--- src/rtl/cmp4_mult_pkg.sv ---
// Shared types and helpers for the pipelined cmp4 Dadda multiplier.
// approx_mult is the golden reference for approximate/exact products.
package cmp4_mult_pkg;

    typedef enum logic {
        MODE_EXACT  = 1'b0,
        MODE_APPROX = 1'b1
    } mode_e;

    function automatic int pw(input int width);
        return 2 * width;
    endfunction

    // Columns below k collapse to the OR of their bits; columns at or above k add exactly.
    function automatic logic [31:0] approx_mult(input logic [15:0] a, input logic [15:0] b, input int k);
        logic [31:0] hi;
        logic [31:0] lo;
        hi = 32'd0;
        lo = 32'd0;
        for (int i = 0; i < 16; i++) begin
            for (int j = 0; j < 16; j++) begin
                if ((a[j] & b[i]) == 1'b1) begin
                    if (i + j >= k) begin
                        hi = hi + (32'd1 << (i + j));
                    end else begin
                        lo[i+j] = 1'b1;
                    end
                end
            end
        end
        return hi | lo;
    endfunction

endpackage

--- src/rtl/cmp4_reduce_tree.sv ---
// Combinational partial-product reduction to sum/carry rows using
// row-wise 4:2 compressors and full-adder CSAs, with an OR-only low region.
module cmp4_reduce_tree
    import cmp4_mult_pkg::*;
#(
    parameter int WIDTH       = 8,
    parameter int APPROX_COLS = 8
) (
    input  logic [WIDTH-1:0]     a,
    input  logic [WIDTH-1:0]     b,
    input  logic                 approx_en,
    output logic [2*WIDTH-1:0]   sum_row,
    output logic [2*WIDTH-1:0]   carry_row
);

    localparam int PW = pw(WIDTH);
    localparam logic [PW-1:0] LOW_MASK = (APPROX_COLS == 0) ? {PW{1'b0}}
                                         : ({PW{1'b1}} >> (PW - APPROX_COLS));

    function automatic logic [PW-1:0] maj(input logic [PW-1:0] x, input logic [PW-1:0] y,
                                          input logic [PW-1:0] z);
        return (x & y) | (x & z) | (y & z);
    endfunction

    // Returns {carry, sum}; the inner carry feeds the second adder one column up.
    function automatic logic [2*PW-1:0] c42(input logic [PW-1:0] x1, input logic [PW-1:0] x2,
                                            input logic [PW-1:0] x3, input logic [PW-1:0] x4);
        logic [PW-1:0] s1;
        logic [PW-1:0] cin;
        s1  = x1 ^ x2 ^ x3;
        cin = maj(x1, x2, x3) << 1;
        return {maj(s1, x4, cin) << 1, s1 ^ x4 ^ cin};
    endfunction

    function automatic logic [2*PW-1:0] csa(input logic [PW-1:0] x, input logic [PW-1:0] y,
                                            input logic [PW-1:0] z);
        return {maj(x, y, z) << 1, x ^ y ^ z};
    endfunction

    logic [PW-1:0] rows_s [WIDTH];
    logic [PW-1:0] nxt_s  [WIDTH];
    logic [PW-1:0] pp_s;
    logic [PW-1:0] or_bits_s;
    int            n_s;
    int            m_s;
    int            idx_s;

    // Build masked partial-product rows, then compress level by level down to two rows.
    always_comb begin
        or_bits_s = {PW{1'b0}};
        pp_s      = {PW{1'b0}};
        n_s       = WIDTH;
        m_s       = 0;
        idx_s     = 0;
        for (int i = 0; i < WIDTH; i++) begin
            pp_s = PW'(a & {WIDTH{b[i]}}) << i;
            if (approx_en) begin
                rows_s[i] = pp_s & ~LOW_MASK;
                or_bits_s = or_bits_s | (pp_s & LOW_MASK);
            end else begin
                rows_s[i] = pp_s;
            end
            nxt_s[i] = {PW{1'b0}};
        end
        for (int lvl = 0; lvl < WIDTH; lvl++) begin
            if (n_s > 2) begin
                m_s   = 0;
                idx_s = 0;
                for (int i = 0; i < WIDTH; i++) begin
                    nxt_s[i] = {PW{1'b0}};
                end
                for (int g = 0; g < WIDTH; g++) begin
                    if (idx_s + 4 <= n_s) begin
                        {nxt_s[m_s+1], nxt_s[m_s]} = c42(rows_s[idx_s], rows_s[idx_s+1],
                                                         rows_s[idx_s+2], rows_s[idx_s+3]);
                        idx_s = idx_s + 4;
                        m_s   = m_s + 2;
                    end else if (idx_s + 3 == n_s) begin
                        {nxt_s[m_s+1], nxt_s[m_s]} = csa(rows_s[idx_s], rows_s[idx_s+1],
                                                         rows_s[idx_s+2]);
                        idx_s = idx_s + 3;
                        m_s   = m_s + 2;
                    end else if (idx_s < n_s) begin
                        nxt_s[m_s] = rows_s[idx_s];
                        idx_s = idx_s + 1;
                        m_s   = m_s + 1;
                    end else begin
                        m_s = m_s;
                    end
                end
                rows_s = nxt_s;
                n_s    = m_s;
            end else begin
                n_s = n_s;
            end
        end
        // Low columns of both rows are zero here, so the OR bits merge without carries.
        sum_row   = rows_s[0] | or_bits_s;
        carry_row = rows_s[1];
    end

endmodule

--- src/rtl/dadda_cmp4_mult_pipe.sv ---
// Two-stage valid/ready multiplier: stage 1 registers the reduced rows,
// stage 2 registers the carry-propagate sum.
module dadda_cmp4_mult_pipe
    import cmp4_mult_pkg::*;
#(
    parameter int WIDTH       = 8,
    parameter int APPROX_COLS = 8
) (
    input  logic                 clk,
    input  logic                 rst_n,
    input  logic                 in_valid,
    output logic                 in_ready,
    input  logic [WIDTH-1:0]     in_a,
    input  logic [WIDTH-1:0]     in_b,
    input  logic                 in_approx,
    output logic                 out_valid,
    input  logic                 out_ready,
    output logic [2*WIDTH-1:0]   out_p,
    output logic                 out_approx
);

    localparam int PW = pw(WIDTH);

    logic          v1_r;
    logic          v2_r;
    logic [PW-1:0] s1_sum_r;
    logic [PW-1:0] s1_carry_r;
    logic          s1_approx_r;
    logic [PW-1:0] p_r;
    logic          approx_r;
    logic [PW-1:0] sum_s;
    logic [PW-1:0] carry_s;
    logic          adv2_s;
    logic          approx_en_s;

    assign approx_en_s = (in_approx == MODE_APPROX);
    assign adv2_s      = !v2_r || out_ready;
    assign in_ready    = !v1_r || adv2_s;
    assign out_valid   = v2_r;
    assign out_p       = p_r;
    assign out_approx  = approx_r;

    cmp4_reduce_tree #(
        .WIDTH       (WIDTH),
        .APPROX_COLS (APPROX_COLS)
    ) u_reduce (
        .a         (in_a),
        .b         (in_b),
        .approx_en (approx_en_s),
        .sum_row   (sum_s),
        .carry_row (carry_s)
    );

    // Stage 1: capture reduced rows whenever the stage is free or moving on.
    always_ff @(posedge clk or negedge rst_n) begin
        if (!rst_n) begin
            v1_r        <= 1'b0;
            s1_sum_r    <= {PW{1'b0}};
            s1_carry_r  <= {PW{1'b0}};
            s1_approx_r <= 1'b0;
        end else if (in_ready) begin
            v1_r <= in_valid;
            if (in_valid) begin
                s1_sum_r    <= sum_s;
                s1_carry_r  <= carry_s;
                s1_approx_r <= in_approx;
            end
        end
    end

    // Stage 2: final add, held while the consumer stalls.
    always_ff @(posedge clk or negedge rst_n) begin
        if (!rst_n) begin
            v2_r     <= 1'b0;
            p_r      <= {PW{1'b0}};
            approx_r <= 1'b0;
        end else if (adv2_s) begin
            v2_r <= v1_r;
            if (v1_r) begin
                p_r      <= s1_sum_r + s1_carry_r;
                approx_r <= s1_approx_r;
            end
        end
    end

endmodule

--- config.mk ---
export PLATFORM = ihp-sg13g2
export DESIGN_NAME = dadda_cmp4_mult_pipe
export DESIGN_NICKNAME = d
export VERILOG_FILES = /design/src/rtl/cmp4_mult_pkg.sv /design/src/rtl/cmp4_reduce_tree.sv /design/src/rtl/dadda_cmp4_mult_pipe.sv
export SDC_FILE = /design/constraint.sdc
export NUM_CORES = 1
export LEC_CHECK = 0
export BUFFER_PORTS_ARGS = -buffer_cell sg13g2_buf_2
export CORE_ASPECT_RATIO = 1.1
export CORE_MARGIN = 20
export CORE_UTILIZATION = 60
export CTS_CLUSTER_SIZE = 5
export DETAILED_ROUTE_END_ITERATION = 7
export PLACE_DENSITY = 0.92
export SYNTH_ARGS = -nofsm -noshare
export SYNTH_HDL_FRONTEND = slang
export SYNTH_SLANG_ARGS = --single-unit
--- constraint.sdc ---
create_clock -name clk -period 2.07 [get_ports clk]
set_clock_uncertainty 0.05 [all_clocks]
set_input_delay 0.1035 -clock clk [delete_from_list [all_inputs] [get_ports clk]]
set_output_delay 0.1035 -clock clk [all_outputs]
set_load 0.05 [all_outputs]
==> results_dict.tcl, run 1 <==
set metrics [dict create \
    fmax_mhz 591 \
    top_area_cells_in_the_synthesized_netlist "sg13g2_dfrbpq_1, sg13g2_xnor2_1, sg13g2_nand2_1" \
    reg2reg_launch_point "s1_sum_r[5]$_DFFE_PN0P_" \
    cp-startpoint "in_b[1]" \
    period_needed_ps 1690 \
    clock_sink_count 46 \
    n_taps 0 \
    n_fill_cell 654 \
    number_of_max_fanout_violations_in_the_final_report 0 \
    grt_antenna_before_repair 0 \
    critical_path_cell_by_cell "buf_2 -> buf_1 -> a22oi_1 -> o21ai_1 -> nand2_1 -> xor2_1 -> a221oi_1 -> o21ai_1 -> nand4_1 -> xor2_1 -> o21ai_1" \
    cts_repair_resize_count 0 \
    clockRootBuffer "sg13g2_buf_4" \
    worst-slew-pin-transition_ps 310 \
    drive_gt1_share_pct 7.75 \
    power.switching_fraction_pct 31.1 \
    rows 30 \
    dr.first_iter.drc_count 274 \
    worst_ep_required_time_ps 2120 \
    first_global_vias 4021 \
    power.share.sequential_pct 52.8 \
    cts_setup_buffers 0 \
    setup.worst_path.end_class "flop" \
    netlist_top_cells_count "sg13g2_nand2_1, sg13g2_o21ai_1, sg13g2_xnor2_1" \
    metal4_wirelength_um 825 \
    total_die_area_mm2 0.0238 \
    mean_instance_size_in_the_synthesized_netlist_um2 13.1 \
    synth_cell_type_count 30 \
    synth_top_cell_by_area "sg13g2_dfrbpq_1" \
    numPortBuffers 39 \
    gp_congestion 0.488 \
    seq_area_frac_synth_pct 28.8 \
    avgViaCountPerCell 6.44 \
    slew_viol_final 0 \
    timing.final.setup_violations 0 \
    cell_internal_pwr_mw 2.08 \
    start_util_pct 63.7 \
    number_of_warnings_reported_in_the_yosys_synthesis_log 1 \
    timing.critical_path.arrival_ps 1740 \
    post-synth-top-area-fraction_pct 28.8 \
    leakagePower_nw 288 \
    start_kind "primary input" \
    cpMaxStageDelayCell "sg13g2_xor2_1" \
    total_switching_power_mw 0.940 \
    drt-wirelength-per-cell_um 20.9 \
    irDropWorstVdd_mv 5.89 \
    final_hold_violating_endpoints 0 \
    routed.top_layer "Metal4" \
    grt_first_pass_wirelength_mm 23.3 \
    most_prevalent_standard_cell_on_the_critical_path "sg13g2_o21ai_1" \
    cts_hold_repair.buffers 1 \
    hold_path.class "in2async" \
    routed-via-count 4239 \
    synth.net_count 619 \
    die_h_um 160 \
    track_usage_pct 8.07 \
    fin_nets 679 \
    postLayoutCoreUtil_pct 67.3 \
    synth.most_common_cell "sg13g2_nand2_1" \
    timing.reg2reg.setup_slack_ps 440 \
    netlist_instances 598 \
    syn2layout_area_growth_pct 5.75 \
    multiInputGateArea_mm2 0.00498 \
    globalRouteOverflowTotal 0 \
    outcome "complete, no violations" \
    clkPwrFrac_pct 11.2 \
    drc 0 \
    detailedPlacementHpwl_mm 11.5 \
    antenna_violating_nets_post_route 0 \
    die_width_um 149 \
    pwr-share-comb_pct 36.0 \
    htreeDepth 3 \
    finalWirelength_mm 13.7 \
    timing.critical_path.slowest_cell_delay_ps 280 \
    totalNegativeSetupSlack_ps 0 \
    clock_transition_at_the_registers_of_the_reported_paths_ps 40 \
    tritoncts "done" \
    power_density_mw_per_mm2 364 \
    final_cell_area_mm2 0.00828 \
    dominantRegCellSynth "sg13g2_dfrbpq_1" \
    tritoncts.num_buffers 9 \
    critPathMaxFanout 8 \
    grt_setup_unrepaired "false" \
    timing.max_cap.violations 0 \
    crit_type "in2reg" \
    detailedRoute.firstPassIterationCount 4 \
    synth.ff_latch_count 46 \
    clkLatencyLatePin_ps 230 \
    placed_area_mm2 0.00812 \
    wl_metal2_mm 7.34 \
    antennaDiodeCount 0 \
    period_share_pct 81.8 \
    cts_buffer_depth 2 \
    grt_max_degree 9 \
    relSlewSlack_pct 87.6 \
    area.sequential_mm2 0.00225 \
    metal3WireLength_mm 5.57 \
    io_pins 40 \
    core_area_mm2 0.0123 \
    syn_area_mm2 0.00783 \
]
==> critical path, delay by kind of cell <==
family | cells | cell delay [ps]
simple gates | 2 | 290
compound gates | 5 | 670
xor+xnor | 2 | 410
buf+inv | 2 | 260
==> cells by family (layout without fill, tap and decap cells) <==
logic type	count (synthesis)	after routing	synth area share [%]
and+or+nand+nor	243	243	26.6
muxes	9	9	2.09
AOI/OAI and AO/OA	139	139	17.8
DFF	46	46	28.8
xor gates and xnor gates	92	92	17.1
buffers and inverters	69	129	7.67
==> routing by layer <==
| layer | GRT usage (%) | vias up |
|---|---|---|
| Metal1 | - | 2184 |
| Metal2 | 21.8 | 1875 |
| Metal3 | 11.5 | 180 |
| Metal4 | 0.0761 | 0 |
| Metal5 | 0 | - |
==> worst paths after layout <==
| kind | to | depth (start not counted) |
|---|---|---|
| setup / recovery | s1_sum_r[9]$_DFFE_PN0P_ | 11 |
| hold / removal | s1_sum_r[10]$_DFFE_PN0P_ | 1 |
| setup reg to reg | out_p[14]$_DFFE_PN0P_ | 9 |
| hold reg to reg | out_p[5]$_DFFE_PN0P_ | 2 |
| max in group asynchronous | out_p[13]$_DFFE_PN0P_ | 3 |
| min in group clk | out_valid$_DFFE_PN0P_ | 3 |
==> flip-flops by register name, summed over array words and instances (netlist names) <==
| register | count |
|---|---|
| s1_sum_r | 15 |
| out_p | 16 |
| s1_approx_r | 1 |
| out_valid | 1 |
| out_approx | 1 |
| v1_r | 1 |
| s1_carry_r | 11 |
==> final cells by class <==
type / instances / share of cell area, %
multi-input combinational: 483 / 60.1
clock buffer: 9 / 1.58
timing repair buffer: 101 / 9.86
sequential: 46 / 27.2
clock inverter: 2 / 0.131
inverter: 17 / 1.12
==> power by group through the flow <==
| stage | combinational, mW | sequential, mW | clock, mW |
|---|---|---|---|
| global placement | 1.04 | 1.60 | 0 |
| finish | 1.09 | 1.59 | 0.337 |
| CTS | 1.09 | 1.60 | 0.346 |
| detailed placement | 1.08 | 1.61 | 0 |
| floorplan | 0.693 | 1.76 | 0 |
| global route | 1.19 | 1.61 | 0.380 |
==> placed cells by master, fill, tap and decap left out, types with 3 or more instances in the layout <==
cell type / n
sg13g2_xnor2_1: 61
sg13g2_buf_4: 9
sg13g2_nand2b_1: 13
sg13g2_buf_2: 41
sg13g2_mux2_1: 9
sg13g2_and2_1: 22
sg13g2_and3_1: 3
sg13g2_nand3_1: 8
sg13g2_or2_1: 7
sg13g2_nor2b_1: 4
sg13g2_nand2_1: 102
sg13g2_a22oi_1: 24
sg13g2_dfrbpq_1: 46
sg13g2_xor2_1: 31
sg13g2_and4_1: 4
sg13g2_nand4_1: 29
sg13g2_nand3b_1: 3
sg13g2_a221oi_1: 8
sg13g2_a21oi_1: 21
sg13g2_nor3_1: 5
sg13g2_buf_1: 59
sg13g2_a21o_1: 13
sg13g2_nor2_1: 34
sg13g2_or3_1: 5
sg13g2_inv_1: 19
sg13g2_o21ai_1: 73
==> metrics by stage <==
step | cells | hold slack (ps) | power (mW) | worst slack, ps
6_report | 658 | 49.3 | 3.02 | 378
5_1_grt | 658 | 37.2 | 3.19 | 251
4_1_cts | 658 | 50.1 | 3.03 | 421
3_5_place_dp | 646 | 225 | 2.69 | 184
3_3_place_gp | 646 | 222 | 2.64 | 324
2_1_floorplan | 598 | 150 | 2.45 | 503
No activity file was read; power rests on OpenSTA's default activity.
==> run 2, diff against run 1 <==
==> constraint.sdc (replaced) <==
create_clock -name clk -period 1.8 [get_ports clk]
set_clock_uncertainty 0.05 [all_clocks]
set_input_delay 0.09 -clock clk [delete_from_list [all_inputs] [get_ports clk]]
set_output_delay 0.09 -clock clk [all_outputs]
set_load 0.05 [all_outputs]
==> run 2 against run 1 <==
  * First-iteration DRC count increased by 12%
  * Sequential share of layout area decreased by 0.36 points
  * Design area increased by 1.4%
  * Global-route usage increased by 0.059 points
  * Largest cell class unchanged
  * Highest routed layer is now Metal5
==> results_dict.tcl, run 2 (synthesis results as in run 1) <==
set metrics [dict create \
    dr.first_iter.drc_count 307 \
    clock_transition_at_the_registers_of_the_reported_paths_ps 50 \
    routed-via-count 4400 \
    drive_gt1_share_pct 8.48 \
    crit_type "in2reg" \
    globalRouteOverflowTotal 0 \
    detailedRoute.firstPassIterationCount 5 \
    hold_path.class "in2async" \
    track_usage_pct 8.13 \
    critPathMaxFanout 8 \
    drt-wirelength-per-cell_um 21.4 \
    start_kind "primary input" \
    antennaDiodeCount 0 \
    postLayoutCoreUtil_pct 68.2 \
    design_power_total_mw 3.51 \
    clockRootBuffer "sg13g2_buf_4" \
    setup.worst_path.end_class "flop" \
    total_die_area_mm2 0.0238 \
    detailedPlacementHpwl_mm 11.4 \
    avgViaCountPerCell 6.55 \
    metal4_wirelength_um 934 \
    clock_sink_count 46 \
    syn2layout_area_growth_pct 7.18 \
    die_h_um 160 \
    clkLatencyLatePin_ps 220 \
    timing.max_cap.violations 0 \
    n_taps 0 \
    metal3WireLength_mm 5.79 \
    fmax_mhz 615 \
    cts_hold_repair.buffers 1 \
    area.sequential_mm2 0.00225 \
    htreeDepth 3 \
    commonest_non_fill_non_tap_cell_in_the_layout "sg13g2_nand2_1" \
    outcome "complete, no violations" \
    numPortBuffers 39 \
    layout_common_cells "sg13g2_nand2_1, sg13g2_o21ai_1, sg13g2_buf_1" \
    first_global_vias 4031 \
    tritoncts.num_buffers 9 \
    grt_max_degree 9 \
    critical_path_cell_by_cell "buf_2 -> buf_2 -> buf_1 -> a22oi_1 -> o21ai_1 -> xnor2_1 -> xnor2_1 -> a21oi_1 -> o21ai_1 -> nand2_1 -> xnor2_1 -> o21ai_1" \
    gp_congestion 0.497 \
    leakagePower_nw 291 \
    largest_reg_flops 16 \
    relSlewSlack_pct 90.1 \
    period_share_pct 90.3 \
    worst_ep_required_time_ps 1840 \
    final_hold_violating_endpoints 0 \
    finalWirelength_mm 14.4 \
    grt_first_pass_wirelength_mm 23.4 \
    cts_repair_resize_count 0 \
    io_pins 40 \
    antenna_violating_nets_post_route 0 \
    multiInputGateArea_mm2 0.00498 \
    cts_buffer_depth 2 \
    rows 30 \
    cts_setup_buffers 0 \
    worst-slew-pin-transition_ps 247 \
    power_density_mw_per_mm2 418 \
    cpMaxStageDelayCell "sg13g2_o21ai_1" \
    period_needed_ps 1630 \
    timing.critical_path.slowest_cell_delay_ps 200 \
    n_fill_cell 613 \
    wl_metal2_mm 7.61 \
    fin_nets 693 \
    grt_antenna_before_repair 0 \
    timing.critical_path.arrival_ps 1670 \
    number_of_max_fanout_violations_in_the_final_report 0 \
    totalNegativeSetupSlack_ps 0 \
    slew_viol_final 0 \
    start_util_pct 63.7 \
    grt_setup_unrepaired "false" \
    drc 0 \
    irDropWorstVdd_mv 9.39 \
    tritoncts "done" \
    core_area_mm2 0.0123 \
    timing.final.setup_violations 0 \
    die_width_um 149 \
]
-- run 2: power by group --
| group | total, mW | internal (mW) | switching (mW) |
|---|---|---|---|
| combinational | 1.27 | 0.498 | 0.775 |
| sequential | 1.84 | 1.71 | 0.129 |
| clock | 0.392 | 0.187 | 0.205 |
-- run 2: area by class of cell --
type | count | area share (%)
clock buffer | 9 | 1.56
sequential | 46 | 26.8
inverter | 17 | 1.10
clock inverter | 2 | 0.130
multi-input combinational | 483 | 59.3
timing repair buffer | 115 | 11.1
-- run 2: final timing paths --
kind                                            from                        end  slack [ps]  cells past startpoint
max reg2reg                s1_carry_r[5]$_DFFE_PN0P_      out_p[11]$_DFFE_PN0P_         210                     10
max                                          in_a[5]   s1_sum_r[11]$_DFFE_PN0P_         170                     12
min in group clk                           out_ready      out_valid$_DFFE_PN0P_          30                      3
min reg2reg                    out_p[12]$_DFFE_PN0P_      out_p[12]$_DFFE_PN0P_         230                      2
min                                            rst_n  s1_carry_r[5]$_DFFE_PN0P_          30                      1
max in group asynchronous                      rst_n      out_p[14]$_DFFE_PN0P_        1140                      3
-- run 2: stage by stage --
stage               cell area, µm²  hold slack, ps  setup WS [ps]  cells
detailed placement            8240             225          -15.9    660
floorplan                     7830             137            233    598
CTS                           8390            27.7            214    672
finish                        8390            33.7            174    672
global placement              8240             211           93.6    660
global route                  8390            20.7           64.0    672
-- run 2: per-layer routing --
metal   share of wire (%)  GRT usage (%)
Metal2                 53           22.1
Metal3                 40           11.3
Metal4                6.5          0.266
Metal5               0.19              0
-- run 2: worst max-delay path: cells and delay by family --
kind / cells / cell delay, ps
AND/OR/NAND/NOR: 1 / 110
AO/OA/AOI/OAI: 5 / 690
XOR/XNOR: 3 / 420
buffers and inverters: 3 / 360
==> run 3, diff against run 2 <==
--- a/config.mk
+++ b/config.mk
@@ -8,10 +8,10 @@
 export BUFFER_PORTS_ARGS = -buffer_cell sg13g2_buf_2
 export CORE_ASPECT_RATIO = 1.1
 export CORE_MARGIN = 20
-export CORE_UTILIZATION = 60
+export CORE_UTILIZATION = 62
 export CTS_CLUSTER_SIZE = 5
 export DETAILED_ROUTE_END_ITERATION = 7
-export PLACE_DENSITY = 0.92
+export PLACE_DENSITY = 0.94
 export SYNTH_ARGS = -nofsm -noshare
 export SYNTH_HDL_FRONTEND = slang
 export SYNTH_SLANG_ARGS = --single-unit
==> run 3 against run 2 <==
  * Sequential share of layout area increased by 0.10 points
  * Maximum frequency increased by 1.9%
  * Final cell count decreased by 0.60%
  * Largest power group unchanged
==> results_dict.tcl, run 3 (synthesis results as in run 1) <==
set metrics [dict create \
    outcome "complete, no violations" \
    dr.first_iter.drc_count 296 \
    io_pins 40 \
    syn2layout_area_growth_pct 6.77 \
    die_width_um 147 \
    grt_max_degree 9 \
    layout_common_cells "sg13g2_nand2_1, sg13g2_o21ai_1, sg13g2_buf_1" \
    start_kind "primary input" \
    critical_path_cell_by_cell "buf_2 -> nand2_1 -> xor2_1 -> mux2_1 -> nand4_1 -> buf_1 -> o21ai_1 -> a21o_1 -> nand4_1 -> xor2_1 -> o21ai_1" \
    cts_repair_resize_count 0 \
    number_of_max_fanout_violations_in_the_final_report 0 \
    power_density_mw_per_mm2 417 \
    hold_path.class "in2async" \
    finalWirelength_mm 13.7 \
    placed_area_mm2 0.00820 \
    leakagePower_nw 272 \
    routed-via-count 4300 \
    core_area_mm2 0.0121 \
    tritoncts "done" \
    drive_gt1_share_pct 8.23 \
    slew_viol_final 0 \
    totalNegativeSetupSlack_ps 0 \
    tritoncts.num_buffers 9 \
    n_fill_cell 615 \
    worst-path-buf-inv 2 \
    setup.worst_path.end_class "flop" \
    grt_setup_unrepaired "false" \
    timing.final.setup_violations 0 \
    area.sequential_mm2 0.00225 \
    timing.critical_path.slowest_cell_delay_ps 240 \
    clock_sink_count 46 \
    drc 0 \
    clockRootBuffer "sg13g2_buf_4" \
    largest_reg_flops 16 \
    clkLatencyLatePin_ps 220 \
    drt-wirelength-per-cell_um 20.5 \
    timing.max_cap.violations 0 \
    final_hold_violating_endpoints 0 \
    clock_transition_at_the_registers_of_the_reported_paths_ps 40 \
    final_cell_area_mm2 0.00836 \
    fin_nets 689 \
    critPathMaxFanout 7 \
    avgViaCountPerCell 6.44 \
    track_usage_pct 8.08 \
    htreeDepth 3 \
    rows 30 \
    numPortBuffers 39 \
    n_taps 0 \
    globalRouteOverflowTotal 0 \
    multiInputGateArea_mm2 0.00498 \
    worst_ep_required_time_ps 1850 \
    cts_setup_buffers 0 \
    die_h_um 158 \
    first_global_vias 3893 \
    irDropWorstVdd_mv 6.41 \
    fmax_mhz 627 \
    period_share_pct 88.6 \
    detailedPlacementHpwl_mm 11.2 \
    top_cell_family_by_delay_on_the_critical_path "simple AND/OR/NAND/NOR gates" \
    cts_hold_repair.buffers 1 \
    gp_congestion 0.495 \
    antennaDiodeCount 0 \
    grt_antenna_before_repair 0 \
    period_needed_ps 1600 \
    worst-slew-pin-transition_ps 262 \
    detailedRoute.firstPassIterationCount 5 \
    start_util_pct 64.8 \
    antenna_violating_nets_post_route 0 \
    relSlewSlack_pct 89.6 \
    timing.critical_path.arrival_ps 1650 \
    grt_first_pass_wirelength_mm 22.6 \
    total_die_area_mm2 0.0232 \
    commonest_non_fill_non_tap_cell_in_the_layout "sg13g2_nand2_1" \
    cpMaxStageDelayCell "sg13g2_nand4_1" \
    cts_buffer_depth 2 \
    crit_type "in2reg" \
]
## run 3: per-layer routing
metal	global-route usage, %	routed length, µm
Metal4	0	604
Metal3	11.4	5710
Metal5	0	0
Metal2	22.4	7370
## run 3: worst reg2reg max path, delay by kind of cell, from the launching register on
family / cells / stage delay (ps)
buffers and inverters: 1 / 130
DFF: 1 / 240
xor gates and xnor gates: 1 / 100
and+or+nand+nor: 1 / 130
AOI/OAI and AO/OA: 7 / 750
## run 3: final cells by class
type	count	share of cell area, %
multi-input cells	483	59.5
repair buffers	111	10.7
clock inverters	2	0.130
clock buffers	9	1.56
flip-flops and latches	46	27.0
inverters	17	1.11
## run 3: path summary, 6_finish.rpt
| kind | from | endpoint | slack [ps] | cells after the start |
|---|---|---|---|---|
| worst max-delay path | in_a[5] | s1_sum_r[9]$_DFFE_PN0P_ | 200 | 11 |
| worst min-delay path | rst_n | out_approx$_DFFE_PN0P_ | 20 | 1 |
| worst max register to register | s1_carry_r[5]$_DFFE_PN0P_ | out_p[11]$_DFFE_PN0P_ | 270 | 10 |
| worst min register to register | out_p[15]$_DFFE_PN0P_ | out_p[15]$_DFFE_PN0P_ | 240 | 2 |
| max in group asynchronous | rst_n | out_p[13]$_DFFE_PN0P_ | 1140 | 3 |
| min in group clk | out_ready | out_valid$_DFFE_PN0P_ | 40 | 3 |
## run 3: through the flow
stage	util [%]	worst slack [ps]	power, mW	hold WS (ps)	instances
6_report	69.2	205	3.49	21.7	668
5_1_grt	69.2	95.2	3.67	5.37	668
4_1_cts	69.2	247	3.50	16.2	668
3_5_place_dp	67.9	14.9	3.10	214	656
3_3_place_gp	67.9	125	3.04	212	656
2_1_floorplan	-	233	2.82	137	598
## run 3: power by group
group | internal (mW) | switching, mW | total (mW)
sequential | 1.71 | 0.122 | 1.83
combinational | 0.497 | 0.760 | 1.26
clock | 0.187 | 0.209 | 0.396
total | 2.40 | 1.09 | 3.49
